**src/rtl/pir_stim_pkg.sv**
```systemverilog
// Shared types and step-entry field layout for the PIR stimulus sequencer.
// A step packs {dur, turn, stop_alarm, ch[NUM_CH-1..0]} with channel 0 in the LSBs.
package pir_stim_pkg;

  typedef enum logic [1:0] {IDLE, HOLD, DONE} state_t;

  localparam int LOOP_CNT_W = 8;

  function automatic int ch_lsb(input int ch, input int data_w);
    return ch * data_w;
  endfunction

  function automatic int stop_alarm_bit(input int num_ch, input int data_w);
    return num_ch * data_w;
  endfunction

  function automatic int turn_bit(input int num_ch, input int data_w);
    return num_ch * data_w + 1;
  endfunction

  function automatic int dur_lsb(input int num_ch, input int data_w);
    return num_ch * data_w + 2;
  endfunction

endpackage

```
**src/rtl/pir_stim_mem.sv**
```systemverilog
// Step table: one synchronous write port, one asynchronous read port, no reset.
module pir_stim_mem #(
  parameter int DEPTH  = 16,
  parameter int STEP_W = 39,
  localparam int AW    = $clog2(DEPTH)
) (
  input  logic              clk,
  input  logic              we,
  input  logic [AW-1:0]     waddr,
  input  logic [STEP_W-1:0] wdata,
  input  logic [AW-1:0]     raddr,
  output logic [STEP_W-1:0] rdata
);

  logic [STEP_W-1:0] mem [DEPTH];

  always_ff @(posedge clk) begin
    if (we) mem[waddr] <= wdata;
  end

  // Read is combinational, so a write on the entry edge still yields the old entry.
  assign rdata = mem[raddr];

endmodule

```
**src/rtl/pir_stim_sequencer.sv**
```systemverilog
// Programmable step-table stimulus sequencer driving turn, stop_alarm and PIR levels.
// Each step holds its outputs for max(dur,1) cycles; optional looping with pass count.
module pir_stim_sequencer
  import pir_stim_pkg::*;
#(
  parameter int NUM_CH  = 3,
  parameter int DATA_W  = 7,
  parameter int DEPTH   = 16,
  parameter int DUR_W   = 16,
  localparam int AW     = $clog2(DEPTH),
  localparam int STEP_W = DUR_W + 2 + NUM_CH*DATA_W
) (
  input  logic                     clk,
  input  logic                     rst,
  input  logic                     prog_we,
  input  logic [AW-1:0]            prog_addr,
  input  logic [STEP_W-1:0]        prog_data,
  input  logic [AW:0]              num_steps,
  input  logic                     loop_en,
  input  logic                     start,
  input  logic                     abort,
  output logic                     turn,
  output logic                     stop_alarm,
  output logic [NUM_CH*DATA_W-1:0] pir_sensor,
  output logic [AW-1:0]            step_idx,
  output logic                     step_strobe,
  output logic                     busy,
  output logic                     done,
  output logic [LOOP_CNT_W-1:0]    loop_cnt
);

  localparam int TURN_B = turn_bit(NUM_CH, DATA_W);
  localparam int STOP_B = stop_alarm_bit(NUM_CH, DATA_W);
  localparam int DUR_L  = dur_lsb(NUM_CH, DATA_W);

  state_t                         state, state_n;
  logic [DUR_W-1:0]               cnt;
  logic [AW-1:0]                  n_last;
  logic                           loop_r;
  logic [AW-1:0]                  rd_addr;
  logic [STEP_W-1:0]              rd_data;
  logic [DUR_W-1:0]               rd_dur;
  logic [NUM_CH-1:0][DATA_W-1:0]  rd_ch;
  logic [AW:0]                    ns_clamp;
  logic idle_like, expire, is_last;
  logic do_start, do_zero, do_next, do_wrap, do_finish, load;

  pir_stim_mem #(.DEPTH(DEPTH), .STEP_W(STEP_W)) u_mem (
    .clk   (clk),
    .we    (prog_we),
    .waddr (prog_addr),
    .wdata (prog_data),
    .raddr (rd_addr),
    .rdata (rd_data)
  );

  for (genvar c = 0; c < NUM_CH; c++) begin : g_ch
    assign rd_ch[c] = rd_data[ch_lsb(c, DATA_W) +: DATA_W];
  end
  assign rd_dur = rd_data[DUR_L +: DUR_W];

  // Abort outranks every other event; a start is only honoured outside HOLD.
  always_comb begin
    idle_like = (state != HOLD);
    expire    = (state == HOLD) && (cnt == '0);
    is_last   = (step_idx == n_last);
    do_start  = !abort && idle_like && start && (num_steps != '0);
    do_zero   = !abort && idle_like && start && (num_steps == '0);
    do_next   = !abort && expire && !is_last;
    do_wrap   = !abort && expire && is_last && loop_r;
    do_finish = !abort && expire && is_last && !loop_r;
    load      = do_start | do_next | do_wrap;
    rd_addr   = do_next ? step_idx + 1'b1 : '0;
    ns_clamp  = (num_steps > (AW+1)'(DEPTH)) ? (AW+1)'(DEPTH) : num_steps;
  end

  always_comb begin
    state_n = state;
    if (abort)                      state_n = IDLE;
    else if (do_start || do_wrap)   state_n = HOLD;
    else if (do_zero || do_finish)  state_n = DONE;
  end

  always_ff @(posedge clk) begin
    if (rst) state <= IDLE;
    else     state <= state_n;
  end

  always_ff @(posedge clk) begin
    if (rst) begin
      turn        <= 1'b0;
      stop_alarm  <= 1'b0;
      pir_sensor  <= '0;
      step_idx    <= '0;
      step_strobe <= 1'b0;
      busy        <= 1'b0;
      done        <= 1'b0;
      loop_cnt    <= '0;
      cnt         <= '0;
      n_last      <= '0;
      loop_r      <= 1'b0;
    end else begin
      step_strobe <= load;
      if (abort) begin
        turn       <= 1'b0;
        stop_alarm <= 1'b0;
        pir_sensor <= '0;
        step_idx   <= '0;
        busy       <= 1'b0;
        done       <= 1'b0;
        loop_cnt   <= '0;
      end else begin
        if (do_start) begin
          n_last   <= AW'(ns_clamp - 1'b1);
          loop_r   <= loop_en;
          loop_cnt <= '0;
          busy     <= 1'b1;
          done     <= 1'b0;
        end
        if (do_zero || do_finish) begin
          busy <= 1'b0;
          done <= 1'b1;
        end
        if (do_wrap && loop_cnt != '1) loop_cnt <= loop_cnt + 1'b1;
        // Counter holds cycles remaining after this one; dur=0 behaves as 1.
        if (load) begin
          turn       <= rd_data[TURN_B];
          stop_alarm <= rd_data[STOP_B];
          pir_sensor <= rd_ch;
          step_idx   <= rd_addr;
          cnt        <= (rd_dur == '0) ? '0 : rd_dur - 1'b1;
        end else if (state == HOLD && cnt != '0) begin
          cnt <= cnt - 1'b1;
        end
      end
    end
  end

endmodule

```
**config.mk**
```make
export PLATFORM = asap7
export DESIGN_NAME = pir_stim_sequencer
export DESIGN_NICKNAME = d
export VERILOG_FILES = /design/src/rtl/pir_stim_pkg.sv /design/src/rtl/pir_stim_mem.sv /design/src/rtl/pir_stim_sequencer.sv
export SDC_FILE = /design/constraint.sdc
export NUM_CORES = 1
export LEC_CHECK = 0
export BUFFER_PORTS_ARGS = -buffer_cell BUFx3_ASAP7_75t_R
export CAP_MARGIN = 20
export CORE_ASPECT_RATIO = 1.75
export CORE_MARGIN = 0.75
export CORE_UTILIZATION = 55
export CORNER = TC
export CTS_CLUSTER_SIZE = 12
export DETAILED_ROUTE_END_ITERATION = 6
export PLACE_DENSITY = 0.83
export SYNTH_ARGS = -nofsm -noshare
export SYNTH_HDL_FRONTEND = slang
export SYNTH_SLANG_ARGS = --single-unit
```
**constraint.sdc**
```tcl
# times in ps, capacitances in fF
create_clock -name clk -period 820 [get_ports clk]
set_input_delay 82 -clock clk [delete_from_list [all_inputs] [get_ports clk]]
set_output_delay 82 -clock clk [all_outputs]
set_load 1 [all_outputs]
```
# --- After elaboration in Yosys (flattened, before gate mapping) ---
# Memories as Yosys holds them, arrays and structs flattened.
# Index checks and enable logic that the tools add are counted.
op_classes:
  n_reduce_logical: 31
  bitwise: 3
  magnitude_cmp: 1
  muxes: 13
  n_addsub: 5
  eq_ne: 4
op_table:
  columns: ["cell", "count"]
  rows:
  - ["$mux W16", 3]
  - ["$logic_not A16 Y1", 2]
  - ["$sub A16 B1 Y16 const B", 2]
  - ["$mux W8", 2]
  - ["$reduce_bool A16 Y1", 1]
  - ["$logic_and A1 B1 Y1", 12]
  - ["$add A8 B1 Y8 const B", 1]
  - ["$mux W4", 2]
  - ["$ne A8 B8 Y1 const B", 1]
  - ["$reduce_bool A2 Y1", 4]
  - ["$mux W1", 6]
  - ["$reduce_or A3 Y1", 2]
  - ["$gt A5 B5 Y1 const B", 1]
  - ["$logic_not A5 Y1", 1]
  - ["$reduce_bool A5 Y1", 1]
  - ["$add A4 B1 Y4 const B", 1]
  - ["$eq A4 B4 Y1", 1]
  - ["$reduce_and A2 Y1", 2]
  - ["$sub A4 B1 Y4 const B", 1]
  - ["$logic_not A1 Y1", 3]
  - ["$eq A2 B1 Y1 const B", 1]
  - ["$logic_or A1 B1 Y1", 2]
  - ["$ne A2 B1 Y1 const B", 1]
  - ["$or A1 B1 Y1", 2]
  - ["2 further kinds", 2]
totals:
  n_memories: 1
  output_inout_bits: 38
  register_bits: 61
  mem_bits_rw: 624
  wordCells: 71
memory_table:
  columns: ["name", "words", "width", "read_ports", "rd_ports_with_merged_regs", "write_ports", "line_no", "source"]
  rows:
  - ["u_mem.mem", 16, 39, 1, 0, 1, "pir_stim_mem.sv:15", "logic [STEP_W-1:0] mem [DEPTH];"]

# --- Longest topological paths before layout ---
# Gate-level depths: netlist (run 1).
# An unclocked memory read counts as a cell.
logic_depth:
  ltp_word: 9
  ltp_mapped: 15
  depth_no_buf: 11

# --- Cells and area by module ---
# From an unflattened synthesis (run 1), not the netlist that was laid out.
unflattened:
  hier_cells: 3671
  area_unflattened_um2: 467.245
by_module_without_submodules:
  columns: ["module", "instances", "area_each_um2", "cells_each"]
  rows:
  - ["pir_stim_mem", 1, 415.151, 3252]
  - ["pir_stim_sequencer", 1, 52.094, 419]

# --- Least setup slack after synthesis (run 1) ---
# OpenSTA, ideal clock, no wires.
synth_timing:
  path_type: "reg-to-reg"
  start: "register cnt[1]"
  end: "register cnt[14]"
  stages_incl_launch_ff: 14
  path_slack_ps: 278.2
  period_less_slack_ps: 541.8
  t_required_ps: 800.1
  t_arrival_ps: 521.9
  path_cell_list: "DFFHQNx1 AND5x2 AND4x2 AND5x2 BUFx6f BUFx12f NOR2x1 OR3x1 NAND3x2 AND5x2 AND5x2 AND2x4 AND4x1 OA31x2"
synth_between:
  elab_chain_cells: 9
  elab_cells_between_ends: 20
  cone_classes: "add/sub: 2; mux: 4; bitwise: 2; reduce/logical: 11; memory: 1"
synth_lines:
  columns: ["element", "line_no", "source"]
  rows:
  - ["from (decl)", "pir_stim_sequencer.sv:37", "logic [DUR_W-1:0] cnt;"]
  - ["from (signal assigned)", "pir_stim_sequencer.sv:131", "cnt <= (rd_dur == '0) ? '0 : rd_dur - 1'b1;"]
  - ["from (signal assigned)", "pir_stim_sequencer.sv:133", "cnt <= cnt - 1'b1;"]
  - ["$logic_not A16 Y1", "pir_stim_sequencer.sv:65", "expire = (state == HOLD) && (cnt == '0);"]
  - ["$logic_and A1 B1 Y1", "pir_stim_sequencer.sv:65", null]
  - ["$logic_and A1 B1 Y1", "pir_stim_sequencer.sv:69, pir_stim_sequencer.sv:70", null]
  - ["$logic_and A1 B1 Y1", "pir_stim_sequencer.sv:69", "do_next = !abort && expire && !is_last;"]
  - ["$mux W4", "pir_stim_sequencer.sv:73", "rd_addr = do_next ? step_idx + 1'b1 : '0;"]
  - ["$mem_v2 Z16 W39", null, null]
  - ["$sub A16 B1 Y16 / $logic_not A16 Y1 (equally long branches)", "pir_stim_sequencer.sv:131", null]
  - ["$mux W16", "pir_stim_sequencer.sv:131", null]
  - ["$mux W16", "pir_stim_sequencer.sv:126", "if (load) begin"]
# Parallel ways exist; a longest one is shown, timed or not. The select of a mux whose other input is x is not followed.
# A chain may end at the register's enable or synchronous reset.

# --- Final worst setup path (run 1) ---
layout_timing:
  start: "register step_idx[0]"
  end: "register cnt[14]"
layout_between:
  elab_chain_cells: 8
  elab_cells_between_ends: 16
  cone_classes: "add/sub: 2; eq/ne: 1; mux: 3; bitwise: 2; reduce/logical: 7; memory: 1"
layout_lines:
  columns: ["element", "line_no", "source"]
  rows:
  - ["from (decl)", "pir_stim_sequencer.sv:25", "output logic [AW-1:0] step_idx,"]
  - ["from (signal assigned)", "pir_stim_sequencer.sv:130", "step_idx <= rd_addr;"]
  - ["branches (longest 8 deep; another with $mem_v2 Z16 W39)", null, null]
# Parallel ways; which one is timed is not known.

==> qor.txt, run 1 <==
Post-DRT Antenna Nets = 0
Critical-path top delay cell = DFFHQNx1
largest net degree at the start of global routing = 103
Worst Hold Class = input pin to flop
Arr. time, crit path = 737 ps
Core Area = 828 um2
Post-Syn Instances = 3524
Yosys warning count = 1
M3 WL post-DR = 5.22 mm
PwrDens = 6450 mW/mm2
Die Span Y = 39.7 um
Final Non-Filler Cells = 3703
most used cell, CP = AND5x2
RePlAce Congestion = 0.586
DR vias/cell = 8.33
hold path depth = 2
Clock transition at path regs = 12 ps
I/O Pins = 92
Crit path largest cell delay = 78 ps
WL/cell = 2.71 um
CTS root buf = BUFx8
Cell variety after synth = 43
f_max = 1530 MHz
worst reg2reg path endpoint = cnt[14]
placed insts = 3628
Longest Clk Path Bufs = 3
# DRC = 0
number of global-route vias before repair = 27910
first-pass detailed-route iteration total = 6
R2R cell count = 13
FF+latch count, synth = 685
Worst Min Path Start = loop_en
Max H-tree Level = 3
gr usage total = 12.8%
detailed-route via count = 30831
M4 wire len = 1.23 mm
Worst VDD drop = 3060 uV
Fillers = 4163
DRT Wirelength = 10.0 mm
Clock power frac = 29.7%
Initial Util = 55.2%
Die Wd = 23.3 um
asr flop ratio synth = 0%
Hold Crit Endpoint = loop_r
maxcap violations = 0
leakage = 407 nW
flop2flop setup slack = 165 ps
GR Overflow Total = 0
die area = 924 um2
Final Hold Fails = 0
post-CTS setup buffers = 0
Final #Nets = 3469
Most used DFF post-synth = DFFHQNx1
CTS tree = done
Port Buf Inserts = 91
CP Cell Sequence = BUFx3 -> NOR2x1 -> XNOR2x1 -> OR5x1 -> BUFx6f -> OR2x2 -> OA33x2 -> NAND3x2 -> AND5x2 -> AND5x2 -> AND2x4 -> AND4x1 -> OA31x2
HPWL after detailed placement = 5.65 mm
Crit. End Element = flop
Gate power share = 20.5%
clk_skew = 10.1 ps
Post-CTS Resized = 0
syn_nets = 3578
startpoint types = flop
final period utilization = 79.9%
latest clock arrival within the worst-skew pair = 100 ps
Starting DRT DRC Count = 725
status = complete, no violations
highest net fanout along the worst path = 58
worst setup margin = 165 ps
CTS buffer count = 67
Synth-to-Final Area Change = 4.21%
final setup fails = 0
clk sinks = 685
r2r startpoint = step_idx[0]
RSZ-0062 raised after global routing = no
register area share after synthesis = 43.6%
hold_buf cts = 0
first-pass GRT wire length = 15.1 mm
Final min period = 655 ps
Internal = 0.00230 W
Seq pwr share = 49.9%
number of diodes = 0
crit path kind = flop to flop
slew margin rel. = 11.8%
switch share = 25.2%
share of layout cells above drive strength 1 = 22.7%
Rows = 141
Slew Viols, Final = 0
switching power = 0.000776 W
Critical Path RT = 902 ps
Worst-Margin Slew = 282 ps
worst slack, placed = 170 ps
wire length on M2 = 3.34 mm
syn_area_per_cell = 0.130 um2
Mapped Area = 458 um2
TNS Setup = 0 ps
[cell usage in the layout (no fill, tap or decap), drive strengths merged]
| cell | count |
|---|---|
| AND2 | 219 |
| AND3 | 147 |
| AND4 | 17 |
| AND5 | 13 |
| AO21 | 789 |
| AO22 | 10 |
| AO221 | 6 |
| AO32 | 3 |
| AO33 | 5 |
| AOI21 | 23 |
| AOI211 | 9 |
| BUF | 205 |
| CKINVDC | 2 |
| DFFHQN | 685 |
| INV | 91 |
| NAND2 | 19 |
| NAND3 | 2 |
| NOR2 | 651 |
| OA21 | 46 |
| OA211 | 159 |
| OA22 | 41 |
| OA222 | 10 |
| OA31 | 3 |
| OA33 | 2 |
| OAI21 | 3 |
| OAI22 | 11 |
| OR2 | 32 |
| OR3 | 164 |
| OR4 | 6 |
| OR5 | 12 |
| XNOR2 | 16 |
| XOR2 | 20 |
[synth_stat cells, types with 5 or more instances]
cell | n | area, um2
AND3x1 | 147 | 12.9
OA222x2 | 10 | 1.75
OAI22x1 | 11 | 1.60
NOR2x1 | 651 | 56.9
AO21x1 | 788 | 68.9
BUFx2 | 302 | 22.0
OA21x2 | 46 | 4.69
AOI21x1 | 23 | 2.68
XNOR2x2 | 14 | 2.25
XOR2x2 | 19 | 3.05
AO22x1 | 10 | 1.31
OR5x1 | 12 | 1.40
BUFx3 | 8 | 0.700
INVx1 | 84 | 3.67
AO221x1 | 6 | 0.875
OR3x1 | 164 | 14.3
OR2x2 | 32 | 2.80
AO33x2 | 5 | 0.729
DFFHQNx1 | 685 | 200
OA22x2 | 41 | 5.98
OA211x2 | 159 | 18.5
NAND2x1 | 19 | 1.66
AND2x2 | 218 | 19.1
AND4x1 | 14 | 1.43
AOI211x1 | 9 | 1.57
AND5x1 | 9 | 1.05
[layout make-up]
cell class / instances / area (um2) / share of cell area, %
clock buffer: 68 / 20.3 / 4.25
tap: 282 / 8.22 / 1.72
sequential: 685 / 200 / 41.9
multi-input combinational: 2438 / 231 / 48.3
inverter: 86 / 3.79 / 0.795
timing repair buffer: 137 / 12.9 / 2.70
clock inverter: 7 / 1.49 / 0.312
[worst max path at each step]
stage	startpoint	end	slack, ps	depth (start not counted)
after floorplan	cnt[1]	cnt[14]	278	13
after global placement	step_idx[0]	cnt[14]	176	13
after detailed placement	step_idx[0]	cnt[14]	170	13
after CTS	step_idx[0]	cnt[14]	171	13
after global routing	step_idx[0]	cnt[14]	154	13
final	step_idx[0]	cnt[14]	165	13
[stage by stage]
step	hold slack [ps]	total power, W	util (%)	cell area [um2]
2_1_floorplan	63.6	0.00212	-	458
3_3_place_gp	68.1	0.00217	54.9	455
3_5_place_dp	68.3	0.00218	54.9	455
4_1_cts	10.9	0.00308	57.6	477
5_1_grt	8.40	0.00315	57.6	477
6_report	15.4	0.00308	57.6	477
[worst max-delay path: cells and delay by family (launching register included)]
family	cells	cell delay (ps)
AO/OA/AOI/OAI	2	70
AND/OR/NAND/NOR	8	335
XOR/XNOR	1	53
buffers and inverters	2	89
flip-flops	1	78
[registers in the layout, indices dropped and copies added, names as in the netlist]
signal,flops
u_mem.mem,624
pir_sensor,21
cnt,16
loop_cnt,8
n_last,4
step_idx,4
state,2
busy,1
done,1
loop_r,1
step_strobe,1
stop_alarm,1
turn,1
[cells by family (layout without fill, tap and decap cells)]
family	count (synthesis)	after routing	share of synthesized area, %
buf+inv	401	298	5.98
xor+xnor	36	36	1.27
compound gates	1120	1120	24.1
simple gates	1282	1282	25.0
flops	685	685	43.6
[per-layer routing]
metal	vias to the layer above	part of all wire (%)	track usage, %
M1	11809	-	-
M2	16790	33	28.8
M3	2023	52	28.2
M4	195	12	2.34
M5	10	2.1	2.42
M6	4	0.12	0
M7	-	0.11	0.120
[power by group through the flow]
stage	Sequential, W	Combinational (W)	Clock (W)
detailed placement	0.00155	0.000623	0
global route	0.00155	0.000658	0.000945
floorplan	0.00154	0.000579	0
CTS	0.00153	0.000627	0.000915
global placement	0.00155	0.000615	0
finish	0.00153	0.000629	0.000914
(Power assumes the default switching activity.)
==> run 2, diff against run 1 <==
clock period = 604 ps   (was 820 ps; I/O delays follow)
==> run 2 against run 1 <==
Core utilization is 0.76 points higher. Flip-flop and latch count stayed put. Critical path depth is 1 lower. Via count is 1.8% higher. Worst hold slack worse by 11 ps. First-iteration DRC count is 9.7% higher. Clock skew hardly changed. Worst setup slack worse by 140 ps. Largest power group unchanged.
==> qor.txt, run 2 (same netlist as run 1, synthesis figures left out) <==
Core Area = 828 um2
Longest Clk Path Bufs = 3
Crit. End Element = flop
Worst Hold Class = input pin to flop
I/O Pins = 92
gr usage total = 13.2%
latest clock arrival within the worst-skew pair = 99 ps
DR vias/cell = 8.33
CTS tree = done
clk sinks = 685
final period utilization = 96.5%
Die Wd = 23.3 um
PwrDens = 8720 mW/mm2
leakage = 419 nW
highest net fanout along the worst path = 14
final setup fails = 0
CTS root buf = BUFx8
Post-CTS Resized = 0
number of diodes = 0
Final #Nets = 3536
RSZ-0062 raised after global routing = no
post-CTS setup buffers = 0
FF/Latch Area = 200 um2
area of the multi-input gates = 231 um2
first-pass GRT wire length = 15.5 mm
maxcap violations = 0
total chip power = 0.00421 W
worst setup margin = 21.2 ps
startpoint types = flop
crit path kind = flop to flop
# DRC = 0
Die Span Y = 39.7 um
GR Overflow Total = 0
largest net degree at the start of global routing = 99
Final min period = 583 ps
leading cell type in the layout, fill and taps excluded = AO21x1
slew margin rel. = 15.1%
Fillers = 4020
Clock transition at path regs = 12 ps
post-route cell area = 483 um2
Largest regs = u_mem.mem x624, pir_sensor x21, cnt x16
Slew Viols, Final = 0
share of layout cells above drive strength 1 = 24.1%
WL/cell = 2.73 um
number of global-route vias before repair = 28250
CTS buffer count = 67
Most flops, register = u_mem.mem
Rows = 141
Max H-tree Level = 3
status = complete, no violations
Starting DRT DRC Count = 795
Port Buf Inserts = 91
Worst VDD drop = 4120 uV
Critical Path RT = 681 ps
Post-DRT Antenna Nets = 0
TNS Setup = 0 ps
Worst-Margin Slew = 272 ps
Arr. time, crit path = 660 ps
hold_buf cts = 39
detailed-route via count = 31395
DRT Wirelength = 10.3 mm
first-pass detailed-route iteration total = 5
Final Hold Fails = 0
commonest non-fill, non-tap cells in the layout = AO21x1 (788), DFFHQNx1 (685), NOR2x1 (651), AND2x2 (218), OR3x1 (164)
HPWL after detailed placement = 6.03 mm
RePlAce Congestion = 0.609
dpl cell area = 459 um2
worst slack, placed = 32.3 ps
clk_skew = 10.1 ps
max reg flops = 624
f_max = 1720 MHz
Synth-to-Final Area Change = 5.59%
die area = 924 um2
Initial Util = 55.2%
[run 2: cell count changes in the layout (fill, tap and decap cells not counted)]
cell        delta
BUFx3         +15
BUFx10         +3
BUFx16f        +4
BUFx6f        +10
BUFx2         +39
INVx8          -3
CKINVDCx11     -2
[run 2: final cells by class]
class / count / share of cell area, %
Timing Repair Buffer: 204 / 3.95
Clock buffer: 72 / 4.46
Inverter: 86 / 0.784
Clock inverter: 2 / 0.0603
Tap cell: 282 / 1.70
Sequential cell: 685 / 41.3
Multi-Input combinational cell: 2438 / 47.7
[run 2: final timing paths]
kind                       to  slack, ps  cells past startpoint     startpoint
max reg2reg           cnt[11]         21                     12    step_idx[0]
max                   cnt[11]         21                     12    step_idx[0]
min reg2reg         n_last[2]         69                      1      n_last[2]
min          u_mem.mem[1][26]          5                      2  prog_data[26]
[run 2: worst max-delay path, cell delays in order, from the launching register on]
cell	delay [ps]
DFFHQNx1	74
XOR2x2	40
OR4x2	65
AND5x2	48
BUFx6f	30
OR2x2	26
AO33x2	40
OR3x1	44
AND5x2	45
AND5x2	47
AO21x2	46
OA21x2	33
AOI211x1	14
[run 2: layer usage]
metal	wire length (um)	share of wire, %	global-route usage [%]
M6	0	0	0
M3	5410	53	29.4
M5	289	2.8	3.13
M7	9	0.087	0
M4	1170	11	2.09
M2	3420	33	29.1
[run 2: per-stage QoR]
stage,hold WS [ps],cells,util (%)
6_report,4.59,3769,58.3
5_1_grt,0.130,3769,58.3
4_1_cts,0.0960,3769,58.3
3_5_place_dp,68.7,3656,55.4
3_3_place_gp,68.0,3656,55.4
2_1_floorplan,63.6,3524,-
[run 2: power by group]
part           internal (W)  total [W]  switching, W
clock              0.000753    0.00126      0.000510
combinational      0.000549   0.000866      0.000317
sequential          0.00186    0.00208      0.000223
==> run 3, diff against run 2 <==
CTS_BUF_LIST = BUFx16f_ASAP7_75t_R   (was default)
RECOVER_POWER = 50   (was default)
==> run 3 against run 2 <==
The run now ends with max-slew violations unresolved. Register-to-register slack got worse by 4 ps. Worst setup slack got worse by 3.8 ps. Global-route usage barely moved. Largest cell class unchanged. Combinational power down 0.5%. Final cell count fell by 1.0%.
==> qor.txt, run 3 (same netlist as run 1, synthesis figures left out) <==
status = finished with violations
failing checks = max-slew violations
Slew Viols, Final = 539
CTS tree = done
DR vias/cell = 8.38
Worst-Margin Slew = 485 ps
post-CTS setup buffers = 0
startpoint types = flop
Clock transition at path regs = 12 ps
Final #Nets = 3497
WL/cell = 2.76 um
clk sinks = 685
Largest regs = u_mem.mem x624, pir_sensor x21, cnt x16
WHS = 9.72 ps
TNS Setup = 0 ps
share of layout cells above drive strength 1 = 23.2%
die area = 924 um2
hold path depth = 2
Max H-tree Level = 3
Die Wd = 23.3 um
Fillers = 4032
detailed-route via count = 31255
DRT Wirelength = 10.3 mm
RePlAce Congestion = 0.609
largest net degree at the start of global routing = 99
max reg flops = 624
final setup fails = 0
commonest non-fill, non-tap cells in the layout = AO21x1 (788), DFFHQNx1 (685), NOR2x1 (651), AND2x2 (218), OR3x1 (164)
total chip power = 0.00427 W
leakage = 415 nW
latest clock arrival within the worst-skew pair = 84 ps
Starting DRT DRC Count = 789
Post-CTS Resized = 0
Rows = 141
fin util = 58.0%
Post-DRT Antenna Nets = 0
Most flops, register = u_mem.mem
RSZ-0062 raised after global routing = no
leading cell type in the layout, fill and taps excluded = AO21x1
final period utilization = 97.1%
# DRC = 0
gr usage total = 13.1%
Core Area = 828 um2
R2R cell count = 12
crit path kind = flop to flop
first-pass detailed-route iteration total = 4
Final Non-Filler Cells = 3730
CTS root buf = BUFx16f
Longest Clk Path Bufs = 3
clk_skew = 8.40 ps
Crit. End Element = flop
hold_buf cts = 0
Arr. time, crit path = 648 ps
Synth-to-Final Area Change = 5.03%
Port Buf Inserts = 91
number of global-route vias before repair = 28113
slew margin rel. = -51.5%
CTS buffer count = 67
Final min period = 587 ps
number of diodes = 0
Worst VDD drop = 4080 uV
HPWL after detailed placement = 6.03 mm
I/O Pins = 92
Critical Path RT = 666 ps
PwrDens = 8890 mW/mm2
first-pass GRT wire length = 15.5 mm
placed insts = 3656
GR Overflow Total = 0
maxcap violations = 0
Die Span Y = 39.7 um
Initial Util = 55.2%
f_max = 1700 MHz
Worst Hold Class = input pin to flop
Final Hold Fails = 0
highest net fanout along the worst path = 14
==> run 3: through the flow <==
| step | area [um2] | worst slack [ps] |
|---|---|---|
| floorplan | 458 | 62.2 |
| global placement | 459 | 38.4 |
| detailed placement | 459 | 32.3 |
| CTS | 482 | 25.7 |
| global route | 481 | 11.4 |
| finish | 481 | 17.4 |
==> run 3: final cells by class <==
| class | count | area [um2] | area share (%) |
|---|---|---|---|
| clock buffer | 71 | 22.8 | 4.74 |
| clock inverter | 3 | 0.335 | 0.0698 |
| inverter | 86 | 3.79 | 0.789 |
| multi-input combinational | 2438 | 231 | 48.0 |
| sequential | 685 | 200 | 41.6 |
| tap | 282 | 8.22 | 1.71 |
| timing repair buffer | 165 | 15.2 | 3.17 |
==> run 3: worst paths after layout <==
path	to	slack [ps]	startpoint
worst max-delay path	cnt[11]	17	step_idx[0]
worst min-delay path	loop_r	10	loop_en
worst max register to register	cnt[11]	17	step_idx[0]
worst min register to register	n_last[2]	69	n_last[2]
==> run 3: power by group <==
group | internal [W] | switching [W] | total, W
Clock | 0.000805 | 0.000520 | 0.00132
Combinational | 0.000546 | 0.000315 | 0.000862
Sequential | 0.00186 | 0.000223 | 0.00209
Total | 0.00321 | 0.00106 | 0.00427
==> run 3: routing by layer <==
layer  track usage, %  wire length (um)
M2               28.8              3400
M3               29.3              5390
M4               2.51              1180
M5               2.96               304
M6                  0                 4
M7                  0                 0
==> run 3: worst max-delay path, cell delays in order, from the launching register on <==
cell and delay [ps]:
DFFHQNx1 74, XOR2x2 40, OR4x2 64, AND5x2 48, BUFx6f 30, OR2x2 26, AO33x2 40, OR3x1 45
AND5x2 45, AND5x2 48, AO21x2 46, OA21x2 33, AOI211x1 14
